File: src/rtl/button_event.sv
// Turns the debounced button level into one-cycle press / release / long-press /
// auto-repeat events, plus a wrapping press counter and a held flag.
module button_event #(
    parameter int LONG_CYCLES   = 16,
    parameter int REPEAT_CYCLES = 4,
    parameter int COUNT_WIDTH   = 8
) (
    input  logic                   clock,
    input  logic                   reset,
    input  logic                   button_in,
    output logic                   press,
    output logic                   release_event,
    output logic                   long_press,
    output logic                   repeat_event,
    output logic                   held,
    output logic [COUNT_WIDTH-1:0] press_count
);

    localparam int MAX_HOLD = (LONG_CYCLES > REPEAT_CYCLES) ? LONG_CYCLES : REPEAT_CYCLES;
    localparam int HW       = $clog2(MAX_HOLD + 1);

    typedef enum logic [1:0] {
        DISARMED,
        IDLE,
        PRESSED,
        LONG
    } state_t;

    state_t                 state_reg, state_next;
    logic [HW-1:0]          hold_reg, hold_next;
    logic [COUNT_WIDTH-1:0] count_reg, count_next;
    logic                   press_reg, press_next;
    logic                   release_reg, release_next;
    logic                   long_reg, long_next;
    logic                   repeat_reg, repeat_next;
    logic                   held_reg, held_next;

    always_ff @(posedge clock) begin
        if (reset) begin
            state_reg   <= DISARMED;
            hold_reg    <= '0;
            count_reg   <= '0;
            press_reg   <= 1'b0;
            release_reg <= 1'b0;
            long_reg    <= 1'b0;
            repeat_reg  <= 1'b0;
            held_reg    <= 1'b0;
        end else begin
            state_reg   <= state_next;
            hold_reg    <= hold_next;
            count_reg   <= count_next;
            press_reg   <= press_next;
            release_reg <= release_next;
            long_reg    <= long_next;
            repeat_reg  <= repeat_next;
            held_reg    <= held_next;
        end
    end

    always_comb begin
        state_next   = state_reg;
        hold_next    = hold_reg;
        count_next   = count_reg;
        press_next   = 1'b0;
        release_next = 1'b0;
        long_next    = 1'b0;
        repeat_next  = 1'b0;

        case (state_reg)
            // A button held through reset must be seen low once before it can press.
            DISARMED: begin
                if (!button_in) begin
                    state_next = IDLE;
                end
            end
            IDLE: begin
                if (button_in) begin
                    state_next = PRESSED;
                    press_next = 1'b1;
                    count_next = count_reg + COUNT_WIDTH'(1);
                    hold_next  = HW'(1);
                end
            end
            PRESSED: begin
                if (!button_in) begin
                    state_next   = IDLE;
                    release_next = 1'b1;
                    hold_next    = '0;
                end else if (hold_reg == HW'(LONG_CYCLES - 1)) begin
                    state_next = LONG;
                    long_next  = 1'b1;
                    hold_next  = HW'(1);
                end else begin
                    hold_next = hold_reg + HW'(1);
                end
            end
            LONG: begin
                if (!button_in) begin
                    state_next   = IDLE;
                    release_next = 1'b1;
                    hold_next    = '0;
                end else if (hold_reg == HW'(REPEAT_CYCLES)) begin
                    repeat_next = 1'b1;
                    hold_next   = HW'(1);
                end else begin
                    hold_next = hold_reg + HW'(1);
                end
            end
            default: begin
                state_next = DISARMED;
                hold_next  = '0;
            end
        endcase

        held_next = (state_next == PRESSED) || (state_next == LONG);
    end

    assign press         = press_reg;
    assign release_event = release_reg;
    assign long_press    = long_reg;
    assign repeat_event  = repeat_reg;
    assign held          = held_reg;
    assign press_count   = count_reg;

endmodule

File: config.mk
export PLATFORM = ihp-sg13g2
export DESIGN_NAME = button_event
export DESIGN_NICKNAME = d
export VERILOG_FILES = /design/src/rtl/button_event.sv
export SDC_FILE = /design/constraint.sdc
export NUM_CORES = 1
export LEC_CHECK = 0
export BUFFER_PORTS_ARGS = -buffer_cell sg13g2_buf_2
export CAP_MARGIN = 10
export CORE_UTILIZATION = 30
export DETAILED_ROUTE_END_ITERATION = 8
export PLACE_DENSITY_LB_ADDON = 0.05
export SKIP_CTS_REPAIR_TIMING = 1
export SYNTH_ARGS = -nofsm -noshare
export SYNTH_HDL_FRONTEND = slang
export SYNTH_SLANG_ARGS = --single-unit
File: constraint.sdc
create_clock -name clock -period 1.2 [get_ports clock]
set_clock_uncertainty 0.05 [all_clocks]
set_input_delay 0 -clock clock [delete_from_list [all_inputs] [get_ports clock]]
set_output_delay 0 -clock clock [all_outputs]
set_load 0.1 [all_outputs]
After elaboration in Yosys (flattened, before gate mapping)

Index checks and enable logic that the tools add are counted.

Add/subtract/negate cells: 2
$mul: 0
Divide/modulo/power cells: 0
Magnitude comparators: 0
Equality and inequality tests: 8
Shifts and indexed selects: 0
Multiplexer cells: 15
Bitwise operators: 5
Reduce and logical (&&, ||, !) cells: 11

Operators by type and width:

| cell                                                             | number |
|---|---|
| 5-bit two-way mux                                                | 5 |
| 5-bit one-hot mux with 3 select lines                            | 1 |
| 8-bit by 1-bit adder with 8-bit output (second input constant)   | 1 |
| 2-bit == test (second input constant)                            | 4 |
| 2-bit two-way mux                                                | 4 |
| 2-bit OR reduction                                               | 4 |
| 2-bit one-hot mux with 3 select lines                            | 1 |
| 3-bit OR reduction                                               | 2 |
| 5-bit by 1-bit adder with 5-bit output (second input constant)   | 1 |
| 5-bit by 3-bit == test with 1-bit output (second input constant) | 1 |
| 5-bit by 4-bit == test with 1-bit output (second input constant) | 1 |
| 1-bit inverter                                                   | 5 |
| 1-bit two-way mux                                                | 4 |
| 2-bit AND reduction                                              | 2 |
| 3-bit nonzero test                                               | 1 |
| 2-bit by 1-bit == test with 1-bit output (second input constant) | 1 |
| 2-bit logical NOT                                                | 1 |
| 2-bit inequality test (second input constant)                    | 1 |
| 1-bit logical OR                                                 | 1 |

Register bits: 20
Bits in latches: 0
RAM bits: 0
Bits in read-only memories: 0
Input bits: 3
Output and inout port bits: 13
Word-level logic and storage cells: 49
Memories kept: 0

Longest topological paths before layout

Gate-level depths: netlist of run 1.

Depth after elaboration: 6
Depth in mapped cells: 5

Worst setup path before layout of run 1

OpenSTA, ideal clock, no wires.

Path type: register to register
Start point: register count_reg[1] (netlist: press_count[1])
End point: register count_reg[7] (netlist: press_count[7])
Library setup time: 0.124 ns
Arrival: 1.120 ns
Required time: 1.026 ns
Slack: -0.094 ns
Cell stages (with the launch flop): 5
Clock period less this slack: 1.294 ns
Path through: dfrbpq_1 -> nand3_1 -> nor4_2 -> xnor2_1 -> nor2_1

Longest elaborated chain between the ends: 1

RTL lines:

| element                                | RTL line | text |
|---|---|---|
| start, declared                        | 31       | `logic [COUNT_WIDTH-1:0] count_reg, count_next;` |
| start signal, assigned                 | 51       | `count_reg <= count_next;` |
| 8-bit by 1-bit adder with 8-bit output | 80       | `count_next = count_reg + COUNT_WIDTH'(1);` |

No other way between the ends.
A chain may end at the register's enable or synchronous reset.

Worst setup path in the final report of run 1

Start point: input button_in
End point: register count_reg[7] (netlist: press_count[7])

Longest elaborated chain between the ends: 1

RTL lines:

| element                       | RTL line | text |
|---|---|---|
| start, declared               | 10       | `input logic button_in,` |
| 2-bit AND reduction (no line) | n/a      |  |

No other way between the ends.

==> impl_metrics.toml, run 1 <==
[status]
status = "complete, no violations"

[sta]
timing_hold_violations_final = 0
hold_slack_ps = 275
fanout_violations = 0
worst_pin_slew_ps = 238
fin_crit_sh_pct = 87.7
slew_headroom_pct = 90.5
setup_viol = 0
fmax_ghz = 0.950
post-route-min-period_ps = 1050
fin_tns_setup_ps = 0
layout_setup_ws_ps = 147
finalMaxSlewViolations = 0
rsz0062_at_grt = "false"

[hold_path]
hp-class = "reg2reg"

[critical_path]
worstSetupEndpointType = "flop"
cp_data_required_time_ps = 1220
critPathLaunchType = "input port"
worstSetupPathType = "in2reg"
arrival_ps = 1070
path_max_fanout = 8

[floorplanning]
taps = 0
die_width_um = 110
initial_core_util_pct = 31.3
ioPinCount = 16
rows = 19
die_area_sq_um = 12000
core_area_sq_um = 5340
die_y_um = 110

[pwr]
pwr-share-comb_pct = 5.0
power_density_nw_per_um2 = 600
p_sw_share_pct = 15.3
leakagePower_nw = 209
pwr-share-seq_pct = 69.8
ir_drop_mv = 3.04
intPower_mw = 1.06
p_sw_mw = 0.191
pwr-share-clk_pct = 25.2

[grt]
grt_pass1_vias = 737
grt_max_degree = 9
grt_usage_pct = 3.40
grt_first_pass_wirelength_um = 4280
antenna_found_initial = 0
overflow = 0

[clocking]
clock_latency_ps = 190
cts.sinks = 19
clockBufferDepth = 2
cts_root_buffer = "buf_4"
cts_max_level = 2
numCtsBuffers = 5
path_clk_slew_ps = 40
cts_tree = "done"

[cells_and_area]
diodes = 0
post-route-util_pct = 39.0
syn_to_final_growth_pct = 24.6
regArea_sq_um = 936
fillers = 350
multi_input_area_sq_um = 679
fin_cells = 141
nets = 143
largest_register_ffs = 8
drive_gt1_share_pct = 18.4

[synthesis]
synth.avg_cell_area_sq_um = 17.4
synth-seq-area-share_pct = 55.6
yosysUniqueCellTypes = 22
ys.warnings.count = 1
ys_seq_elements = 19
syn-instance-count = 96
yosysTopAreaCell = "dfrbpq_1"
syn_area_sq_um = 1670
synth_top_area_share_pct = 55.6
synth_flop_cell = "dfrbpq_1"
synthTopCellsByArea = "dfrbpq_1, xnor2_1, nor2_1, nor3_1, a21oi_1"

[place]
dpl_worst_slack_ps = 116
dp.cells = 131
portBuffers = 15
place.gp.congestion = 0.454
dp_hpwl_um = 1980

[drt]
drt_wl_total_um = 2580
routedWlPerCell_um = 18.3
dr.first_iter.drc_count = 17
route.detailed.drc = 0
drt_pre_antenna_iters = 2
via_per_inst = 5.06
ant_nets = 0
num_vias = 713

[flow_run]
cap_violations = 0
## kinds of logic (layout without fill, tap and decap cells)
| family | after synthesis | count (layout) | share of synthesized area (%) |
|---|---|---|---|
| AO/OA/AOI/OAI | 11 | 11 | 6.18 |
| XOR/XNOR | 10 | 10 | 8.68 |
| buffers and inverters | 9 | 36 | 3.36 |
| flip-flops | 19 | 19 | 55.6 |
| multiplexers | 1 | 1 | 1.08 |
| other | 1 | 19 | 0.434 |
| AND/OR/NAND/NOR | 45 | 45 | 24.6 |
## critical path, stage by stage
cell and delay (ps):
dlygate4sd3_1 340, buf_2 120, nand3b_1 140, buf_2 160, nor4_2 150, xnor2_1 120
nor2_1 50
## synthesized netlist by cell type, types with 3 or more instances
cell / instances
a21oi_1: 5
nor3_1: 6
dfrbpq_1: 19
nand3b_1: 3
nor2_1: 16
o21ai_1: 4
inv_1: 6
nand2_1: 6
nand2b_1: 4
xnor2_1: 9
## stage by stage
stage | total power [mW] | cell area [sq um]
2_1_floorplan | 0.926 | 1810
3_3_place_gp | 0.942 | 1960
3_5_place_dp | 0.942 | 1960
4_1_cts | 1.26 | 2050
5_1_grt | 1.31 | 2080
6_report | 1.25 | 2080
## cell usage in the layout (no fill, tap or decap)
| cell | synthesis | routed |
|---|---|---|
| a21oi_1 | 5 | 5 |
| a22oi_1 | 2 | 2 |
| and2_1 | 2 | 2 |
| buf_1 | 2 | 6 |
| buf_2 | 1 | 16 |
| buf_4 | 0 | 5 |
| dfrbpq_1 | 19 | 16 |
| dfrbpq_2 | 0 | 3 |
| dlygate4sd3_1 | 0 | 2 |
| inv_1 | 6 | 7 |
| mux2_1 | 1 | 1 |
| nand2_1 | 6 | 6 |
| nand2b_1 | 4 | 4 |
| nand3_1 | 2 | 2 |
| nand3b_1 | 3 | 3 |
| nand4_1 | 1 | 1 |
| nor2_1 | 16 | 16 |
| nor2b_1 | 2 | 2 |
| nor3_1 | 6 | 6 |
| nor4_2 | 2 | 2 |
| o21ai_1 | 4 | 4 |
| or4_1 | 1 | 1 |
| tiehi | 1 | 19 |
| xnor2_1 | 9 | 9 |
| xor2_1 | 1 | 1 |
## cell type report
cell class                      instances  area share, %
Clock inverter                          1          0.261
Inverter                                6           1.57
Timing Repair Buffer                   22           9.92
Multi-Input combinational cell         67           32.5
Sequential cell                        19           44.9
Tie cell                               19           6.61
Clock buffer                            7           4.18
## power by group through the flow
stage / logic [mW] / clock network, mW / registers, mW
after floorplan: 0.0260 / 0 / 0.900
after global placement: 0.0585 / 0 / 0.884
after detailed placement: 0.0583 / 0 / 0.884
after CTS: 0.0583 / 0.333 / 0.873
after global routing: 0.0693 / 0.363 / 0.874
final: 0.0624 / 0.315 / 0.874
## worst paths after layout
path	from	to	slack (ps)	cells after the start
worst max register to register	state_reg[0]	press_count[7]	160	5
worst min register to register	press_count[7]	press_count[7]	270	2
worst max-delay path	button_in	press_count[7]	150	7
worst min-delay path	press_count[7]	press_count[7]	270	2
## per-layer routing
metal | global-route usage (%) | routed length [um] | vias up
Metal2 | 8.59 | 1380 | 306
Metal1 | - | - | 403
Metal5 | 0 | 0 | -
Metal4 | 0 | 32 | 0
Metal3 | 5.41 | 1170 | 4
Power figures use the tool's default switching activity.
==> inputs of run 2 (changes only) <==
Settings changed: CORE_MARGIN from default to 20, PLACE_DENSITY_LB_ADDON 0.05 to default, RECOVER_POWER from default to 100.
==> run 2 against run 1 <==
Compared with the run above: final cell count is 0.71% lower; hold slack worse by 3.1 ps; total power is essentially flat; non-clock buffer count is 1 lower; routed wire length grew 0.62%; sequential power about the same; fmax shrank 5.5%; largest cell class unchanged; flip-flop and latch count unchanged; cell area shrank 2.2%; setup slack got worse by 61 ps.
==> impl_metrics.toml, run 2 (synthesized netlist as in run 1, its figures left out) <==
[status]
status = "complete, no violations"

[clocking]
cts_tree = "done"
path_clk_slew_ps = 40
cts.sinks = 19
clockBufferDepth = 2
cts_root_buffer = "buf_4"
clock_latency_ps = 190
numCtsBuffers = 5
cts_max_level = 2

[floorplanning]
die_width_um = 115
rows = 19
die_area_sq_um = 13200
core_area_sq_um = 5340
ioPinCount = 16
initial_core_util_pct = 31.3
die_y_um = 115
taps = 0

[drt]
drt_wl_total_um = 2600
drt_pre_antenna_iters = 4
metal2Wirelength_um = 1630
routedWlPerCell_um = 18.6
ant_nets = 0
via_per_inst = 5.04
num_vias = 705
metal3WireLength_um = 931
wl_metal4_um = 32
top_layer = "Metal4"
dr.first_iter.drc_count = 37
route.detailed.drc = 0

[critical_path]
crit_family = "buffers and inverters"
max_stage_delay_ps = 350
critPathLaunchType = "input port"
path_max_fanout = 8
path_cells = "dlygate4sd3_1 > buf_2 > nand3b_1 > buf_1 > nor4_1 > xnor2_1 > nor2_1"
worstSetupEndpointType = "flop"
cp-startpoint = "button_in"
arrival_ps = 1140
worst-path-buf-inv = 3
r2r_slack_ps = 100
cp_data_required_time_ps = 1230
worst_path_max_delay_cell = "dlygate4sd3_1"
worstReg2RegStart = "state_reg[0]"
worstSetupPathType = "in2reg"

[grt]
grt_first_pass_wirelength_um = 4360
grt_usage_pct = 3.22
antenna_found_initial = 0
grt_max_degree = 9
grt_pass1_vias = 729
overflow = 0

[sta]
timing_hold_violations_final = 0
post-route-min-period_ps = 1110
finalMaxSlewViolations = 0
worst_pin_slew_ps = 428
fmax_ghz = 0.898
layout_setup_ws_ps = 86.6
slew_headroom_pct = 82.9
fanout_violations = 0
fin_tns_setup_ps = 0
fin_crit_sh_pct = 92.8
setup_viol = 0
rsz0062_at_grt = "false"

[hold_path]
hp-class = "reg2reg"
hold_start = "press_count[7]"

[pwr]
pwr-share-clk_pct = 25.3
pwr-share-comb_pct = 4.8
intPower_mw = 1.06
p_sw_mw = 0.192
p_total_mw = 1.25
power_density_nw_per_um2 = 613
leakagePower_nw = 210
pwr-share-seq_pct = 69.9
p_sw_share_pct = 15.4
ir_drop_mv = 5.36

[cells_and_area]
layout_common_cells = "buf_1, tiehi, nor2_1, dfrbpq_1, xnor2_1"
post-route-util_pct = 38.2
nets = 142
syn_to_final_growth_pct = 21.9
diodes = 0
fillers = 353
drive_gt1_share_pct = 7.14
final_common_cell = "buf_1"
largest_register_ffs = 8

[place]
dp_hpwl_um = 2030
dpl_worst_slack_ps = 150
portBuffers = 15
place.gp.congestion = 0.456

[flow_run]
cap_violations = 0
[run 2: cell count changes in the layout (fill, tap and decap cells not counted)]
cell	before	now
nor4_1	0	1
nor4_2	2	1
buf_1	6	20
buf_2	16	1
[run 2: routing by layer]
layer,vias up,global-route usage (%)
Metal1,398,-
Metal2,303,10.0
Metal3,4,3.68
Metal4,0,0
Metal5,-,0
[run 2: worst reg2reg max path: stages, from the launching register on]
cell	delay [ps]
dfrbpq_1	250
nand3b_1	150
buf_1	180
nor4_1	180
xnor2_1	140
nor2_1	50
[run 2: worst paths after layout]
kind | endpoint | cells past startpoint
worst min-delay path | press_count[7] | 2
worst min register to register | press_count[7] | 2
worst max-delay path | press_count[6] | 7
worst max register to register | press_count[6] | 5
[run 2: layout make-up]
cell class,count,area (sq um),share of cell area [%]
clock buffers,7,87.1,4.27
clock inverters,1,5.44,0.267
inverters,6,32.7,1.60
multi-input cells,67,668,32.7
flip-flops and latches,19,936,45.9
tie cells,19,138,6.76
repair buffers,21,172,8.45
[run 2: power by group through the flow]
| stage | logic [mW] | registers, mW | clock network, mW |
|---|---|---|---|
| 3_3_place_gp | 0.0559 | 0.884 | 0 |
| 3_5_place_dp | 0.0567 | 0.884 | 0 |
| 2_1_floorplan | 0.0260 | 0.900 | 0 |
| 5_1_grt | 0.0661 | 0.873 | 0.362 |
| 6_report | 0.0595 | 0.874 | 0.316 |
| 4_1_cts | 0.0568 | 0.873 | 0.330 |
[run 2: stage by stage]
step	hold WS (ps)	instances	instance area (sq um)
after detailed placement	123	130	1950
after CTS	-84.3	138	2040
after global placement	115	130	1950
after global routing	293	140	2040
final	272	140	2040
after floorplan	8.14	114	1810
==> inputs of run 3 (changes only) <==
Settings changed: CORE_MARGIN 20 to default.
Clock period 1.2 ns to 1.4 ns, I/O delays scaled along.
==> run 3 against run 2 <==
Compared with the run above: total power down 16%; sequential share of layout area grew 0.43 points; global-route usage shrank 0.064 points; utilization is 0.58 points lower; final cell count shrank 1.4%; clock-buffer cell count down 2; clock power fell by 21%; flip-flop and latch count stayed put; combinational power down 13%.
==> impl_metrics.toml, run 3 (synthesized netlist as in run 1, its figures left out) <==
[hold_path]
whs_path_depth = 2
hp-class = "reg2reg"

[floorplanning]
initial_core_util_pct = 31.3
die_area_sq_um = 12000
taps = 0
ioPinCount = 16
die_y_um = 110
core_area_sq_um = 5340
rows = 19
die_width_um = 110

[sta]
fmax_ghz = 0.909
post-route-min-period_ps = 1100
finalMaxSlewViolations = 0
timing_hold_violations_final = 0
slew_headroom_pct = 83.0
rsz0062_at_grt = "false"
fin_crit_sh_pct = 78.6
fanout_violations = 0
layout_setup_ws_ps = 299
fin_tns_setup_ps = 0
hold_slack_ps = 268
setup_viol = 0
worst_pin_slew_ps = 427

[clocking]
cts.sinks = 19
cts_max_level = 2
path_clk_slew_ps = 40
cts_tree = "done"
clock_latency_ps = 190
clockBufferDepth = 2
numCtsBuffers = 5
cts_root_buffer = "buf_4"

[drt]
drt_wl_total_um = 2470
route.detailed.drc = 0
via_per_inst = 5.07
routedWlPerCell_um = 17.9
dr.first_iter.drc_count = 52
drt_pre_antenna_iters = 4
num_vias = 699
ant_nets = 0

[critical_path]
worstSetupEndpointType = "flop"
path_cells = "dlygate4sd3_1 > buf_2 > nand3b_1 > buf_1 > nor4_1 > xnor2_1 > nor2_1"
critPathLaunchType = "input port"
r2r_cells = 5
worstSetupPathType = "in2reg"
cp_data_required_time_ps = 1420
max_stage_delay_ps = 340
path_max_fanout = 8
arrival_ps = 1120
worst_path_max_delay_cell = "dlygate4sd3_1"

[cells_and_area]
nets = 142
fin_area_sq_um = 2010
syn_to_final_growth_pct = 20.1
drive_gt1_share_pct = 4.35
largest_register_ffs = 8
diodes = 0
layout_common_cells = "dfrbpq_1, tiehi, buf_1"

[pwr]
leakagePower_nw = 212
ir_drop_mv = 2.02
power_density_nw_per_um2 = 523

[place]
place.gp.congestion = 0.448
dp_hpwl_um = 1900
postPlaceCellArea_sq_um = 1950
portBuffers = 15
dpl_worst_slack_ps = 363

[grt]
grt_first_pass_wirelength_um = 3970
grt_usage_pct = 3.16
overflow = 0
grt_max_degree = 9
grt_pass1_vias = 658
antenna_found_initial = 0

[status]
status = "complete, no violations"

[flow_run]
cap_violations = 0
## run 3: area by class of cell
type | instances | area, sq um
Inverter | 6 | 32.7
Sequential cell | 19 | 931
Clock inverter | 1 | 5.44
Clock buffer | 5 | 72.6
Tie cell | 19 | 138
Fill cell | 355 | 3330
Multi-Input combinational cell | 67 | 657
Timing Repair Buffer | 21 | 172
## run 3: critical path: cells and delay by family
kind	cells	cell delay (ps)
xor gates and xnor gates	1	130
and+or+nand+nor	3	360
buffers and inverters	3	630
## run 3: through the flow
step,cells,util [%],power [mW]
2_1_floorplan,114,-,0.793
3_3_place_gp,130,36.4,0.804
3_5_place_dp,130,36.4,0.805
4_1_cts,136,37.9,1.06
5_1_grt,138,37.6,1.09
6_report,138,37.6,1.05
## run 3: final timing paths
| kind | start | end | slack (ps) |
|---|---|---|---|
| worst max register to register | state_reg[0] | press_count[7] | 320 |
| worst min-delay path | press_count[7] | press_count[7] | 270 |
| worst max-delay path | button_in | press_count[7] | 300 |
| worst min register to register | press_count[7] | press_count[7] | 270 |
## run 3: routing by layer
layer | routed length, um | vias up | global-route usage [%]
Metal1 | - | 400 | -
Metal2 | 1530 | 290 | 9.55
Metal3 | 900 | 9 | 3.86
Metal4 | 44 | 0 | 0
Metal5 | 0 | - | 0
## run 3: power breakdown
| group | internal, mW | switching, mW | total [mW] |
|---|---|---|---|
| registers | 0.743 | 0.00523 | 0.748 |
| logic | 0.0137 | 0.0380 | 0.0517 |
| clock network | 0.133 | 0.117 | 0.250 |
